[config.mk]
export PLATFORM = asap7
export DESIGN_NAME = sram_1rw_port_arbiter_flat
export DESIGN_NICKNAME = d
export VERILOG_FILES = /design/src/rtl/sram_1rw_port_arbiter_if.sv /design/src/rtl/sram_1rw_port_arbiter.sv /design/src/flat_wrapper.sv
export SDC_FILE = /design/constraint.sdc
export NUM_CORES = 1
export LEC_CHECK = 0
export BUFFER_PORTS_ARGS = -buffer_cell BUFx4_ASAP7_75t_R
export CAP_MARGIN = 0
export CORE_MARGIN = 1.2
export CORE_UTILIZATION = 45
export CORNER = TC
export DETAILED_ROUTE_END_ITERATION = 7
export MAX_ROUTING_LAYER = M5
export PLACE_DENSITY_LB_ADDON = 0.08
export SLEW_MARGIN = 40
export SYNTH_ARGS = -nofsm -noshare
export SYNTH_HDL_FRONTEND = slang
export SYNTH_SLANG_ARGS = --single-unit
[constraint.sdc]
# times in ps, capacitances in fF
create_clock -name clk -period 395 [get_ports clk]
set_clock_uncertainty 10 [all_clocks]
set_input_delay 118.5 -clock clk [delete_from_list [all_inputs] [get_ports clk]]
set_output_delay 118.5 -clock clk [all_outputs]
set_load 3 [all_outputs]
[src/rtl/sram_1rw_port_arbiter_if.sv]
// Bundles both requester ports and the SRAM macro pins of the 1RW port arbiter.
// master = requesters plus macro model, slave = arbiter.
interface sram_1rw_port_arbiter_if #(
    parameter int AW = 6,
    parameter int DW = 16
);
    logic          req_a;
    logic          we_a;
    logic [AW-1:0] addr_a;
    logic [DW-1:0] din_a;
    logic          gnt_a;
    logic          rvalid_a;
    logic [DW-1:0] rdata_a;

    logic          req_b;
    logic [AW-1:0] addr_b;
    logic          gnt_b;
    logic          rvalid_b;
    logic [DW-1:0] rdata_b;

    logic          csb0;
    logic          web0;
    logic [AW-1:0] addr0;
    logic [DW-1:0] din0;
    logic [DW-1:0] dout0;

    modport master (
        output req_a, we_a, addr_a, din_a, req_b, addr_b, dout0,
        input  gnt_a, rvalid_a, rdata_a, gnt_b, rvalid_b, rdata_b,
        input  csb0, web0, addr0, din0
    );

    modport slave (
        input  req_a, we_a, addr_a, din_a, req_b, addr_b, dout0,
        output gnt_a, rvalid_a, rdata_a, gnt_b, rvalid_b, rdata_b,
        output csb0, web0, addr0, din0
    );
endinterface

[src/rtl/sram_1rw_port_arbiter.sv]
// Round-robin share of one 1RW SRAM macro: port A read/write, port B read-only; grant is combinational,
// read data returns RD_LAT+1 cycles after grant; requesters hold req until gnt. Optional: SRAM_ARB_CONFLICT_CNT_EN.
module sram_1rw_port_arbiter #(
    parameter int AW     = 6,
    parameter int DW     = 16,
    parameter int RD_LAT = 1
) (
    input  logic                   clk,
    input  logic                   rst_n,
    sram_1rw_port_arbiter_if.slave bus
`ifdef SRAM_ARB_CONFLICT_CNT_EN
    ,
    output logic [15:0]            conflict_cnt
`endif
);

    logic              last_gnt_b;
    logic              gnt_a;
    logic              gnt_b;
    logic              rd_issue;
    logic [AW-1:0]     addr_mux;
    logic [AW-1:0]     addr_hold;
    logic [DW-1:0]     din_hold;
    logic [RD_LAT-1:0] tag_vld;
    logic [RD_LAT-1:0] tag_own_b;
    logic              rvalid_a_q;
    logic              rvalid_b_q;
    logic [DW-1:0]     rdata_a_q;
    logic [DW-1:0]     rdata_b_q;

    // On conflict the port that did not win last time goes; reset leaves B as last winner.
    assign gnt_a    = rst_n & bus.req_a & (~bus.req_b | last_gnt_b);
    assign gnt_b    = rst_n & bus.req_b & ~gnt_a;
    assign rd_issue = (gnt_a & ~bus.we_a) | gnt_b;

    assign addr_mux = gnt_a ? bus.addr_a : (gnt_b ? bus.addr_b : addr_hold);

    assign bus.gnt_a    = gnt_a;
    assign bus.gnt_b    = gnt_b;
    assign bus.csb0     = ~(gnt_a | gnt_b);
    assign bus.web0     = ~(gnt_a & bus.we_a);
    assign bus.addr0    = addr_mux;
    assign bus.din0     = gnt_a ? bus.din_a : din_hold;
    assign bus.rvalid_a = rvalid_a_q;
    assign bus.rvalid_b = rvalid_b_q;
    assign bus.rdata_a  = rdata_a_q;
    assign bus.rdata_b  = rdata_b_q;

    always_ff @(posedge clk or negedge rst_n) begin
        if (!rst_n) begin
            last_gnt_b <= 1'b1;
            addr_hold  <= '0;
            din_hold   <= '0;
            tag_vld    <= '0;
            tag_own_b  <= '0;
            rvalid_a_q <= 1'b0;
            rvalid_b_q <= 1'b0;
            rdata_a_q  <= '0;
            rdata_b_q  <= '0;
        end else begin
            if (gnt_a | gnt_b) begin
                last_gnt_b <= gnt_b;
                addr_hold  <= addr_mux;
            end
            if (gnt_a) begin
                din_hold <= bus.din_a;
            end

            // Tag walks alongside the macro's read pipe; its exit lines up with valid dout0.
            tag_vld[0]   <= rd_issue;
            tag_own_b[0] <= gnt_b;
            for (int i = 1; i < RD_LAT; i++) begin
                tag_vld[i]   <= tag_vld[i-1];
                tag_own_b[i] <= tag_own_b[i-1];
            end

            rvalid_a_q <= tag_vld[RD_LAT-1] & ~tag_own_b[RD_LAT-1];
            rvalid_b_q <= tag_vld[RD_LAT-1] &  tag_own_b[RD_LAT-1];
            if (tag_vld[RD_LAT-1] && !tag_own_b[RD_LAT-1]) begin
                rdata_a_q <= bus.dout0;
            end
            if (tag_vld[RD_LAT-1] && tag_own_b[RD_LAT-1]) begin
                rdata_b_q <= bus.dout0;
            end
        end
    end

`ifdef SRAM_ARB_CONFLICT_CNT_EN
    always_ff @(posedge clk or negedge rst_n) begin
        if (!rst_n) begin
            conflict_cnt <= '0;
        end else if (bus.req_a && bus.req_b && conflict_cnt != 16'hFFFF) begin
            conflict_cnt <= conflict_cnt + 16'd1;
        end
    end
`endif

endmodule
[src/flat_wrapper.sv]
// flat-port wrapper written by rule: the top's interface ports become plain ports
module sram_1rw_port_arbiter_flat 
#(
    parameter int AW     = 6,
    parameter int DW     = 16,
    parameter int RD_LAT = 1
)
  (clk, rst_n, bus_req_a, bus_we_a, bus_addr_a, bus_din_a, bus_req_b, bus_addr_b, bus_dout0, bus_gnt_a, bus_rvalid_a, bus_rdata_a, bus_gnt_b, bus_rvalid_b, bus_rdata_b, bus_csb0, bus_web0, bus_addr0, bus_din0);
  sram_1rw_port_arbiter_if #(.AW(AW), .DW(DW)) bus_i ();
  input  logic clk;
  input  logic rst_n;
  input wire logic [$bits(bus_i.req_a)-1:0] bus_req_a;
  input wire logic [$bits(bus_i.we_a)-1:0] bus_we_a;
  input wire logic [$bits(bus_i.addr_a)-1:0] bus_addr_a;
  input wire logic [$bits(bus_i.din_a)-1:0] bus_din_a;
  input wire logic [$bits(bus_i.req_b)-1:0] bus_req_b;
  input wire logic [$bits(bus_i.addr_b)-1:0] bus_addr_b;
  input wire logic [$bits(bus_i.dout0)-1:0] bus_dout0;
  output wire logic [$bits(bus_i.gnt_a)-1:0] bus_gnt_a;
  output wire logic [$bits(bus_i.rvalid_a)-1:0] bus_rvalid_a;
  output wire logic [$bits(bus_i.rdata_a)-1:0] bus_rdata_a;
  output wire logic [$bits(bus_i.gnt_b)-1:0] bus_gnt_b;
  output wire logic [$bits(bus_i.rvalid_b)-1:0] bus_rvalid_b;
  output wire logic [$bits(bus_i.rdata_b)-1:0] bus_rdata_b;
  output wire logic [$bits(bus_i.csb0)-1:0] bus_csb0;
  output wire logic [$bits(bus_i.web0)-1:0] bus_web0;
  output wire logic [$bits(bus_i.addr0)-1:0] bus_addr0;
  output wire logic [$bits(bus_i.din0)-1:0] bus_din0;
  assign bus_i.req_a = bus_req_a;
  assign bus_i.we_a = bus_we_a;
  assign bus_i.addr_a = bus_addr_a;
  assign bus_i.din_a = bus_din_a;
  assign bus_i.req_b = bus_req_b;
  assign bus_i.addr_b = bus_addr_b;
  assign bus_i.dout0 = bus_dout0;
  assign bus_gnt_a = bus_i.gnt_a;
  assign bus_rvalid_a = bus_i.rvalid_a;
  assign bus_rdata_a = bus_i.rdata_a;
  assign bus_gnt_b = bus_i.gnt_b;
  assign bus_rvalid_b = bus_i.rvalid_b;
  assign bus_rdata_b = bus_i.rdata_b;
  assign bus_csb0 = bus_i.csb0;
  assign bus_web0 = bus_i.web0;
  assign bus_addr0 = bus_i.addr0;
  assign bus_din0 = bus_i.din0;
  sram_1rw_port_arbiter #(.AW(AW), .DW(DW), .RD_LAT(RD_LAT)) u_core (.clk(clk), .rst_n(rst_n), .bus(bus_i));
endmodule
# Word-level counts from Yosys, hierarchy flattened
# Cells that the tools add are included.
op_classes:
  n_bitwise: 17
  n_mux: 3
  reduce_logical: 3
op_table:
  columns: ["op", "count"]
  rows:
  - ["$mux W16", 1]
  - ["$mux W6", 2]
  - ["$and A1 B1 Y1", 8]
  - ["$not A1 Y1", 6]
  - ["$or A1 B1 Y1", 3]
  - ["$logic_and A1 B1 Y1", 2]
  - ["$logic_not A1 Y1", 1]
totals:
  register_bits: 59
  output_inout_bits: 60
  input_bits: 49

# Depth between registers and ports, before layout
# Gate-level depths: netlist of run 1.
depth:
  word_depth: 7
  mapped_depth: 5
  depth_no_buf: 3

# Least setup slack after synthesis of run 1
# OpenSTA, ideal clock, no wires.
synth_timing:
  path_kind: "in2out"
  startpoint: "input rst_n"
  endpoint: "output bus_din0[0]"
  t_arrival_ps: 235.8
  setup_slack_ps: 30.7
  t_required_ps: 266.5
  path_buffers: 2
  cell_stages: 5
  path_cell_list: "BUFx6f -> NAND2x2 -> NOR2x2 -> BUFx6f -> OA21x2"
synth_between:
  elab_chain_cells: 3
synth_lines:
  columns: ["element", "line_no", "text"]
  rows:
  - ["start: declaration", "flat_wrapper.sv:11", "input logic rst_n;"]
  - ["$and A1 B1 Y1 (2 in series)", "sram_1rw_port_arbiter.sv:32", "assign gnt_a = rst_n & bus.req_a & (~bus.req_b | last_gnt_b);"]
  - ["$mux W16", "sram_1rw_port_arbiter.sv:43", "assign bus.din0 = gnt_a ? bus.din_a : din_hold;"]
  - ["end: declaration", "flat_wrapper.sv:28", "output wire logic [$bits(bus_i.din0)-1:0] bus_din0;"]
# Every way passes these cells.

# Final worst setup path of run 1
layout_timing:
  startpoint: "input bus_req_b"
  endpoint: "output bus_addr0[0]"
layout_between:
  elab_chain_cells: 7
  word_cells_on_any_way: 8
layout_lines:
  columns: ["element", "line_no", "text"]
  rows:
  - ["start: declaration", "flat_wrapper.sv:16", "input wire logic [$bits(bus_i.req_b)-1:0] bus_req_b;"]
  - ["$not A1 Y1", "sram_1rw_port_arbiter.sv:32", null]
  - ["$or A1 B1 Y1", "sram_1rw_port_arbiter.sv:32", null]
  - ["$and A1 B1 Y1", "sram_1rw_port_arbiter.sv:32", null]
  - ["$not A1 Y1", "sram_1rw_port_arbiter.sv:33", "assign gnt_b = rst_n & bus.req_b & ~gnt_a;"]
  - ["$and A1 B1 Y1", "sram_1rw_port_arbiter.sv:33", null]
  - ["$mux W6", "sram_1rw_port_arbiter.sv:36", "assign addr_mux = gnt_a ? bus.addr_a : (gnt_b ? bus.addr_b : addr_hold);"]
  - ["$mux W6 *", "sram_1rw_port_arbiter.sv:36", null]
  - ["end: declaration", "flat_wrapper.sv:27", "output wire logic [$bits(bus_i.addr0)-1:0] bus_addr0;"]
# Mark *: on every way between the ends. The rest lies on a longest branch, timed or not.

==> results of run 1 <==
critical path: stages:
cell and delay (ps):
BUFx4 23, AND2x4 26, BUFx12f 21, OR3x1 33, OA21x2 21, BUFx6f 18
report_power, final:
| group | switching [mW] | leakage [nW] | internal [mW] |
|---|---|---|---|
| clock network | 0.0701 | 1.65 | 0.0475 |
| registers | 0.0143 | 10.4 | 0.189 |
| logic | 0.0984 | 31.9 | 0.115 |
how the worst max path moves through the flow:
stage	cells past startpoint	startpoint	to	slack (ps)
after floorplan	5	rst_n	bus_din0[0]	31
after global placement	6	bus_req_b	bus_addr0[0]	-10
after detailed placement	6	bus_req_b	bus_addr0[5]	-12
after CTS	5	u_core.last_gnt_b	bus_addr0[0]	-6
after global routing	5	u_core.last_gnt_b	bus_addr0[0]	-6
final	6	bus_req_b	bus_addr0[0]	2
what timing repair did:
action	in CTS	in global routing
gates cloned	2	1
setup buffers	0	4
pin swaps	9	20
resized for setup	32	19
setup endpoints to repair	23	24
metal layers:
| metal | up-vias | track usage, % | routed length [µm] | part of all wire, % |
|---|---|---|---|---|
| M1 | 1167 | - | - | - |
| M2 | 1591 | 17.4 | 340 | 36 |
| M3 | 192 | 15.7 | 440 | 47 |
| M4 | 74 | 3.99 | 91 | 9.8 |
| M5 | 0 | 3.85 | 59 | 6.3 |
| M6 | 0 | - | 0 | 0 |
| M7 | - | - | 0 | 0 |
sequential cells by signal (all words and copies together), names as in the netlist:
signal,cells
u_core.bus.rdata_a,16
u_core.bus.rdata_b,16
u_core.din_hold,16
u_core.addr_hold,6
u_core.bus.rvalid_a,1
u_core.bus.rvalid_b,1
u_core.last_gnt_b,1
u_core.tag_own_b,1
u_core.tag_vld,1
cell families (layout without fill, tap and decap cells):
| family | after synthesis | count (layout) | share of synthesized area [%] |
|---|---|---|---|
| buf+inv | 74 | 206 | 11.1 |
| compound gates | 69 | 69 | 16.6 |
| simple gates | 68 | 68 | 15.6 |
| flops | 59 | 59 | 56.6 |
| other cells | 1 | 59 | 0.111 |
cell usage in the layout (no fill, tap or decap), types with 7 or more instances in the layout:
cell type,n
OA21x2,30
BUFx4f,7
NOR2x1,16
AO21x1,36
BUFx6f,23
BUFx4,84
AND3x1,22
TIEHIx1,59
OR3x1,24
BUFx3,17
INVx1,57
DFFASRHQNx1,59
BUFx2,9
cell type report:
class / instances / area [µm²] / area share [%]
Clock inverter: 5 / 0.423 / 0.726
Inverter: 58 / 2.55 / 4.38
Multi-Input combinational cell: 137 / 12.8 / 22.0
Clock buffer: 11 / 1.04 / 1.78
Tap cell: 68 / 1.98 / 3.41
Tie cell: 59 / 2.58 / 4.43
Timing Repair Buffer: 132 / 14.5 / 24.9
Sequential cell: 59 / 22.4 / 38.4
==> run_results.csv, run 1 <==
group,metric,value,unit
timing,finalHoldViolations,0,
power_and_ir_drop,vdd_ir_drop_max,2450,µV
finish,layout-drive-gt1-share,39.9,%
placement,dpl.cell_count,506,
yosys,yosysTopAreaCell,"DFFASRHQNx1",
finish,n_fill_cell,473,
flow_run,maxCapViolCount,0,
finish,fin_util,68.3,%
yosys,post-synth-top-count-cell,"DFFASRHQNx1",
setup_path,required,267,ps
drt,first_pass_iters,3,
setup_path,regToRegEndpoint,"u_core.bus.rdata_b[5]",
yosys,synth_warnings,1,
run_status,status,"finished clean",
placement,place_area,55.0,µm²
clock_tree,hold_buffers,0,
finish,stdcell_count,529,
setup_path,reg2regPathDepth,5,
setup_path,critPathMaxFanout,8,
placement,pre_cts_ws,-12.4,ps
timing,max_freq,2550,MHz
global_route,grt_pass1_vias,3074,
drt,ant_nets,0,
timing,finalSetupTns,0,ps
die,die_h,11.8,µm
die,start_util,46.4,%
die,die_w,11.8,µm
yosys,syn_inst,271,
power_and_ir_drop,finalPower,0.535,mW
setup_path,critical_path_class,"primary input to primary output",
yosys,ys_ff_latch,59,
finish,fin_area,58.2,µm²
placement,hpwl,681,µm
drt,num_vias,3024,
drt,drt_wl_total,932,µm
clock_tree,cts_tree,"done",
global_route,grt_max_degree,32,
setup_path,cp_data_arrival_time,264,ps
yosys,ys_types,20,
placement,io_buffers,108,
clock_tree,cts_buffers,9,
die,num_rows,34,
clock_tree,cts-root-buf,"BUFx2",
drt,wl_per_cell,1.76,µm
timing,setup_violations,0,
power_and_ir_drop,p_leak,44.0,nW
power_and_ir_drop,power.density,9180,nW/µm²
clock_tree,clk_path_buf_depth,2,
finish,num_antenna_cells,0,
global_route,grt_pass1_wl,1.45,mm
die,core_area,85.3,µm²
clock_tree,cts.clk_slew.worst_paths,34,ps
timing,drv_slew,0,
setup_path,start_kind,"primary input",
yosys,synthTopCellsByCount,"DFFASRHQNx1, INVx1, AO21x1",
timing,worstMarginPinSlew,93.9,ps
timing,period_share,99.5,%
min_path,hold_path_class,"primary input to asynchronous set/reset pin",
drt,drt_iter0_markers,48,
drt,drc,0,
yosys,syn_area,39.5,µm²
timing,maxSlewHeadroom,70.6,%
die,pin_count,109,
die,dieArea,139,µm²
drt,viasPerCell,5.72,
yosys,ys_async_sr_fraction,100,%
yosys,synth_top_area_share,56.6,%
yosys,yosys_most_used_dff,"DFFASRHQNx1",
finish,fin_nets,505,
timing,min_period,393,ps
timing,setup_slack,2.15,ps
yosys,synth_area_per_cell,0.146,µm²
global_route,grt_usage,10.8,%
clock_tree,cts.sinks,59,
setup_path,r2r-start,"u_core.tag_own_b",
yosys,yosys-top-cells-area,"DFFASRHQNx1, AO21x1, OA21x2",
setup_path,r2r_slack,150,ps
placement,place_congestion,0.579,
clock_tree,insertion_delay,62,ps
global_route,overflow,0,
timing,hold_ws,52.6,ps
clock_tree,h-tree-depth,3,
yosys,seq_area_frac_synth,56.6,%
setup_path,end_kind,"primary output",
timing,rsz0062_at_grt,"true",
finish,area_growth,47.3,%
No activity file was read; power rests on OpenSTA's default activity.
==> inputs of run 2 (changes only) <==
--- a/config.mk
+++ b/config.mk
@@ -13,7 +13,7 @@
 export DETAILED_ROUTE_END_ITERATION = 7
 export MAX_ROUTING_LAYER = M5
 export PLACE_DENSITY_LB_ADDON = 0.08
-export SLEW_MARGIN = 40
+export SLEW_MARGIN = 20
 export SYNTH_ARGS = -nofsm -noshare
 export SYNTH_HDL_FRONTEND = slang
 export SYNTH_SLANG_ARGS = --single-unit
==> constraint.sdc (replaced) <==
# times in ps, capacitances in fF
create_clock -name clk -period 405 [get_ports clk]
set_clock_uncertainty 10 [all_clocks]
set_input_delay 121.5 -clock clk [delete_from_list [all_inputs] [get_ports clk]]
set_output_delay 121.5 -clock clk [all_outputs]
set_load 3 [all_outputs]
==> run 2 against run 1 <==
Flip-flop and latch count unchanged. Sequential power down 2%. Setup slack better by 0.94 ps. Cell count up 0.38%. Clock power up 9%.
==> run_results.csv, run 2 (synthesized netlist as in run 1, its figures left out) <==
group,metric,value,unit
global_route,overflow,0,
drt,ant_nets,0,
global_route,grt_pass1_wl,1.43,mm
die,dieArea,139,µm²
finish,fin_nets,508,
setup_path,critPathMaxFanout,8,
drt,drt-m2-wl,338,µm
global_route,grt_usage,10.7,%
placement,pre_cts_ws,-7.49,ps
run_status,status,"finished clean",
drt,drt_wl_total,909,µm
setup_path,critical_path_class,"primary input to primary output",
drt,wl_per_cell,1.71,µm
placement,io_buffers,108,
setup_path,start_kind,"primary input",
die,die_h,11.8,µm
die,pin_count,109,
clock_tree,cts_tree,"done",
drt,viasPerCell,5.72,
setup_path,end_kind,"primary output",
setup_path,r2r-start,"u_core.tag_own_b",
timing,setup_violations,0,
placement,hpwl,665,µm
power_and_ir_drop,p_leak,44.2,nW
global_route,grt_pass1_vias,3030,
finish,fin_util,68.6,%
finish,regArea,22.4,µm²
finish,num_antenna_cells,0,
finish,final_common_cell,"BUFx4",
drt,first_pass_iters,4,
clock_tree,cts-root-buf,"BUFx2",
power_and_ir_drop,vdd_ir_drop_max,2420,µV
drt,num_vias,3035,
die,core_area,85.3,µm²
timing,maxSlewHeadroom,69.1,%
timing,max_freq,2490,MHz
setup_path,required,274,ps
placement,place_congestion,0.580,
timing,period_share,99.2,%
drt,route.m3.wl,418,µm
setup_path,crit_end,"bus_addr0[5]",
die,num_rows,34,
clock_tree,clk_path_buf_depth,2,
clock_tree,insertion_delay,60,ps
clock_tree,h-tree-depth,3,
timing,worstMarginPinSlew,98.8,ps
finish,layout-drive-gt1-share,40.4,%
clock_tree,cts.clk_slew.worst_paths,29,ps
setup_path,regToRegEndpoint,"u_core.bus.rdata_b[13]",
flow_run,maxCapViolCount,0,
die,die_w,11.8,µm
global_route,grt_max_degree,32,
power_and_ir_drop,power.density,9040,nW/µm²
drt,wl_m4,96,µm
timing,drv_slew,0,
timing,min_period,402,ps
drt,drc,0,
setup_path,reg2regPathDepth,5,
timing,finalHoldViolations,0,
min_path,hold_path_class,"primary input to asynchronous set/reset pin",
die,start_util,46.4,%
setup_path,r2r_slack,161,ps
finish,area_growth,48.1,%
finish,n_fill_cell,467,
finish,layout_common_cells,"BUFx4, DFFASRHQNx1, TIEHIx1, INVx1, AO21x1",
clock_tree,cts_buffers,9,
finish,multi_input_area,12.9,µm²
setup_path,critPathLaunch,"bus_req_b",
setup_path,cp_data_arrival_time,270,ps
timing,setup_slack,3.08,ps
clock_tree,cts.sinks,59,
drt,drt_iter0_markers,43,
[run 2: cell count changes in the layout (fill, tap and decap cells not counted), sizes merged]
cell,previous run,this run
INV,63,58
BUF,143,150
[run 2: worst max-delay path, stage by stage]
cell and delay [ps]:
BUFx4 21, AND2x4 22, NOR2x2 14, BUFx6f 20, BUFx4f 23, OA21x2 27
BUFx4f 20
[run 2: what timing repair did]
action / 4_1_cts / 5_1_grt
gates resized for setup: 38 / 3
pin swaps: 8 / 2
setup endpoints to repair: 20 / 15
cloned: 2 / 0
setup buffers: 7 / 1
hold buffers: 0 / 0
[run 2: metrics by stage]
step / cell area (µm²) / power (mW) / hold slack, ps / cells / TNS, ps
3_3_place_gp: 55.0 / 0.395 / 52.5 / 506 / -43.5
3_5_place_dp: 55.0 / 0.396 / 51.1 / 506 / -68.4
4_1_cts: 58.3 / 0.530 / 50.3 / 530 / 0
5_1_grt: 58.5 / 0.547 / 52.6 / 531 / -0.243
2_1_floorplan: 42.1 / 0.316 / 46.9 / 329 / 0
6_report: 58.5 / 0.529 / 56.7 / 531 / 0
[run 2: area by class of cell]
type	count	area share [%]
clock buffers	15	2.84
repair buffers	135	24.8
multi-input cells	137	22.0
inverters	58	4.36
well taps	68	3.39
tie cells	59	4.41
flip-flops and latches	59	38.2
[run 2: how the worst min path moves through the flow]
| stage | cells after the start | endpoint | slack [ps] | start |
|---|---|---|---|---|
| 3_3_place_gp | 1 | u_core.last_gnt_b | 53 | u_core.last_gnt_b |
| 3_5_place_dp | 1 | u_core.last_gnt_b | 51 | u_core.last_gnt_b |
| 4_1_cts | 1 | u_core.last_gnt_b | 50 | u_core.last_gnt_b |
| 2_1_floorplan | 1 | u_core.last_gnt_b | 47 | u_core.last_gnt_b |
| 5_1_grt | 2 | u_core.addr_hold[2] | 53 | rst_n |
| 6_report | 2 | u_core.addr_hold[2] | 57 | rst_n |
[run 2: layer usage]
| metal | part of all wire [%] | GRT usage, % | up-vias |
|---|---|---|---|
| M1 | - | - | 1172 |
| M2 | 37 | 18.0 | 1587 |
| M3 | 46 | 15.2 | 205 |
| M4 | 11 | 3.87 | 71 |
| M5 | 6.1 | 3.46 | 0 |
| M6 | 0 | - | 0 |
| M7 | 0 | - | - |
[run 2: where the power goes]
part           internal (mW)  total (mW)  switching [mW]
Sequential             0.185       0.198          0.0137
Combinational          0.107       0.201          0.0948
Clock                 0.0696       0.129          0.0594
==> inputs of run 3 (changes only) <==
--- a/config.mk
+++ b/config.mk
@@ -12,7 +12,7 @@
 export CORNER = TC
 export DETAILED_ROUTE_END_ITERATION = 7
 export MAX_ROUTING_LAYER = M5
-export PLACE_DENSITY_LB_ADDON = 0.08
+export PLACE_DENSITY = 0.73
 export SLEW_MARGIN = 20
 export SYNTH_ARGS = -nofsm -noshare
 export SYNTH_HDL_FRONTEND = slang
==> run 3 against run 2 <==
First-iteration DRC count rose by 100%. Critical path depth decreased by 1. Fmax fell by 0.24%. Flip-flop and latch count is the same. Die area is the same. Clock-buffer cell count decreased by 4. Cell count is 0.94% lower. Via count fell by 0.92%. Worst hold slack improved by 1.6 ps. Critical endpoint is now bus_din0[11].
==> run_results.csv, run 3 (synthesized netlist as in run 1, its figures left out) <==
group,metric,value,unit
run_status,status,"finished clean",
finish,fin_nets,502,
die,start_util,46.4,%
setup_path,critical_path_class,"primary input to primary output",
setup_path,required,274,ps
clock_tree,h-tree-depth,3,
drt,viasPerCell,5.72,
drt,drt-m2-wl,343,µm
die,die_h,11.8,µm
placement,place_congestion,0.587,
finish,n_fill_cell,485,
setup_path,start_kind,"primary input",
clock_tree,cts_buffers,9,
timing,period_share,99.5,%
global_route,grt_pass1_wl,1.37,mm
timing,max_freq,2480,MHz
clock_tree,cts_tree,"done",
clock_tree,clk_path_buf_depth,2,
die,dieArea,139,µm²
finish,layout_common_cells,"BUFx4, DFFASRHQNx1, TIEHIx1, INVx1, AO21x1",
finish,area_growth,45.4,%
global_route,grt_pass1_vias,2945,
setup_path,cp_data_arrival_time,271,ps
drt,route.m3.wl,368,µm
global_route,overflow,0,
timing,finalSetupTns,0,ps
drt,num_vias,3007,
setup_path,critPathMaxFanout,8,
min_path,hold_path_class,"flop to flop",
drt,drt_iter0_markers,87,
global_route,grt_usage,10.1,%
placement,hpwl,643,µm
timing,drv_slew,0,
power_and_ir_drop,p_leak,42.5,nW
clock_tree,insertion_delay,61,ps
finish,num_antenna_cells,0,
clock_tree,cts.sinks,59,
die,num_rows,34,
timing,finalHoldViolations,0,
timing,rsz0062_at_grt,"true",
drt,ant_nets,0,
finish,layout-drive-gt1-share,39.5,%
die,die_w,11.8,µm
clock_tree,cts-root-buf,"BUFx2",
flow_run,maxCapViolCount,0,
drt,wl_per_cell,1.66,µm
finish,fin_area,57.5,µm²
timing,min_period,403,ps
drt,drc,0,
setup_path,end_kind,"primary output",
timing,setup_violations,0,
die,core_area,85.3,µm²
timing,maxSlewHeadroom,68.6,%
drt,wl_m4,113,µm
power_and_ir_drop,power.density,8830,nW/µm²
placement,io_buffers,108,
finish,final_common_cell,"BUFx4",
power_and_ir_drop,vdd_ir_drop_max,2450,µV
timing,worstMarginPinSlew,100,ps
drt,drt_wl_total,872,µm
drt,first_pass_iters,3,
clock_tree,cts.clk_slew.worst_paths,34,ps
die,pin_count,109,
placement,place_area,54.5,µm²
global_route,grt_max_degree,32,
[run 3: cell types whose count changed in the layout (fill, tap and decap cells not counted), sizes merged]
cell	previous run	this run
BUF	150	139
AND2	1	2
INV	58	63
[run 3: cell type report]
cell class | instances | area (µm²) | area share (%)
multi-input combinational | 138 | 13.0 | 22.6
tie | 59 | 2.58 | 4.49
tap | 68 | 1.98 | 3.45
clock buffer | 11 | 0.933 | 1.62
sequential | 59 | 22.4 | 38.9
inverter | 58 | 2.55 | 4.44
timing repair buffer | 128 | 13.7 | 23.8
clock inverter | 5 | 0.437 | 0.761
[run 3: report_power, final]
| group | internal (mW) | switching, mW |
|---|---|---|
| registers | 0.184 | 0.0137 |
| clock network | 0.0411 | 0.0686 |
| logic | 0.105 | 0.0942 |
| total | 0.331 | 0.176 |
[run 3: repair_timing]
| item | in CTS | in global routing |
|---|---|---|
| hold buffers | 0 | 0 |
| setup buffers | 2 | 4 |
| gates resized for setup | 10 | 24 |
| gates cloned | 1 | 2 |
| endpoints found under the setup margin | 23 | 22 |
| endpoints found under the hold margin | 0 | 0 |
| pin swaps | 9 | 0 |
[run 3: metal layers]
layer	global-route usage [%]	share of wire, %	vias up
M2	17.6	39	1583
M7	-	0	-
M1	-	-	1162
M6	-	0	0
M5	3.52	5.2	0
M3	13.6	42	216
M4	3.72	13	46
[run 3: critical path: stages]
cell,delay [ps]
BUFx4,25
AND2x6,28
NOR2x2,23
BUFx6f,26
OA21x2,25
BUFx4f,20
[run 3: worst paths after layout]
kind | from | to | slack, ps | depth (start not counted)
max | bus_req_b | bus_din0[11] | 2 | 6
min | u_core.bus.rdata_a[9] | u_core.bus.rdata_a[9] | 58 | 2
max reg2reg | u_core.tag_own_b | u_core.bus.rdata_b[6] | 160 | 4
min reg2reg | u_core.bus.rdata_a[9] | u_core.bus.rdata_a[9] | 58 | 2
max in group asynchronous | rst_n | u_core.bus.rdata_a[2] | 249 | 3
min in group asynchronous | rst_n | u_core.addr_hold[2] | 72 | 2
[run 3: per-stage QoR]
| stage | util (%) | worst slack [ps] | total power [mW] | hold WS (ps) | cells |
|---|---|---|---|---|---|
| after detailed placement | 64.0 | -12.0 | 0.394 | 50.2 | 501 |
| after floorplan | - | 34.7 | 0.316 | 46.9 | 329 |
| after global routing | 67.4 | -1.85 | 0.525 | 57.9 | 526 |
| final | 67.4 | 2.10 | 0.508 | 58.3 | 526 |
| after CTS | 66.2 | -0.537 | 0.504 | 58.4 | 520 |
| after global placement | 64.0 | -11.3 | 0.393 | 52.7 | 501 |
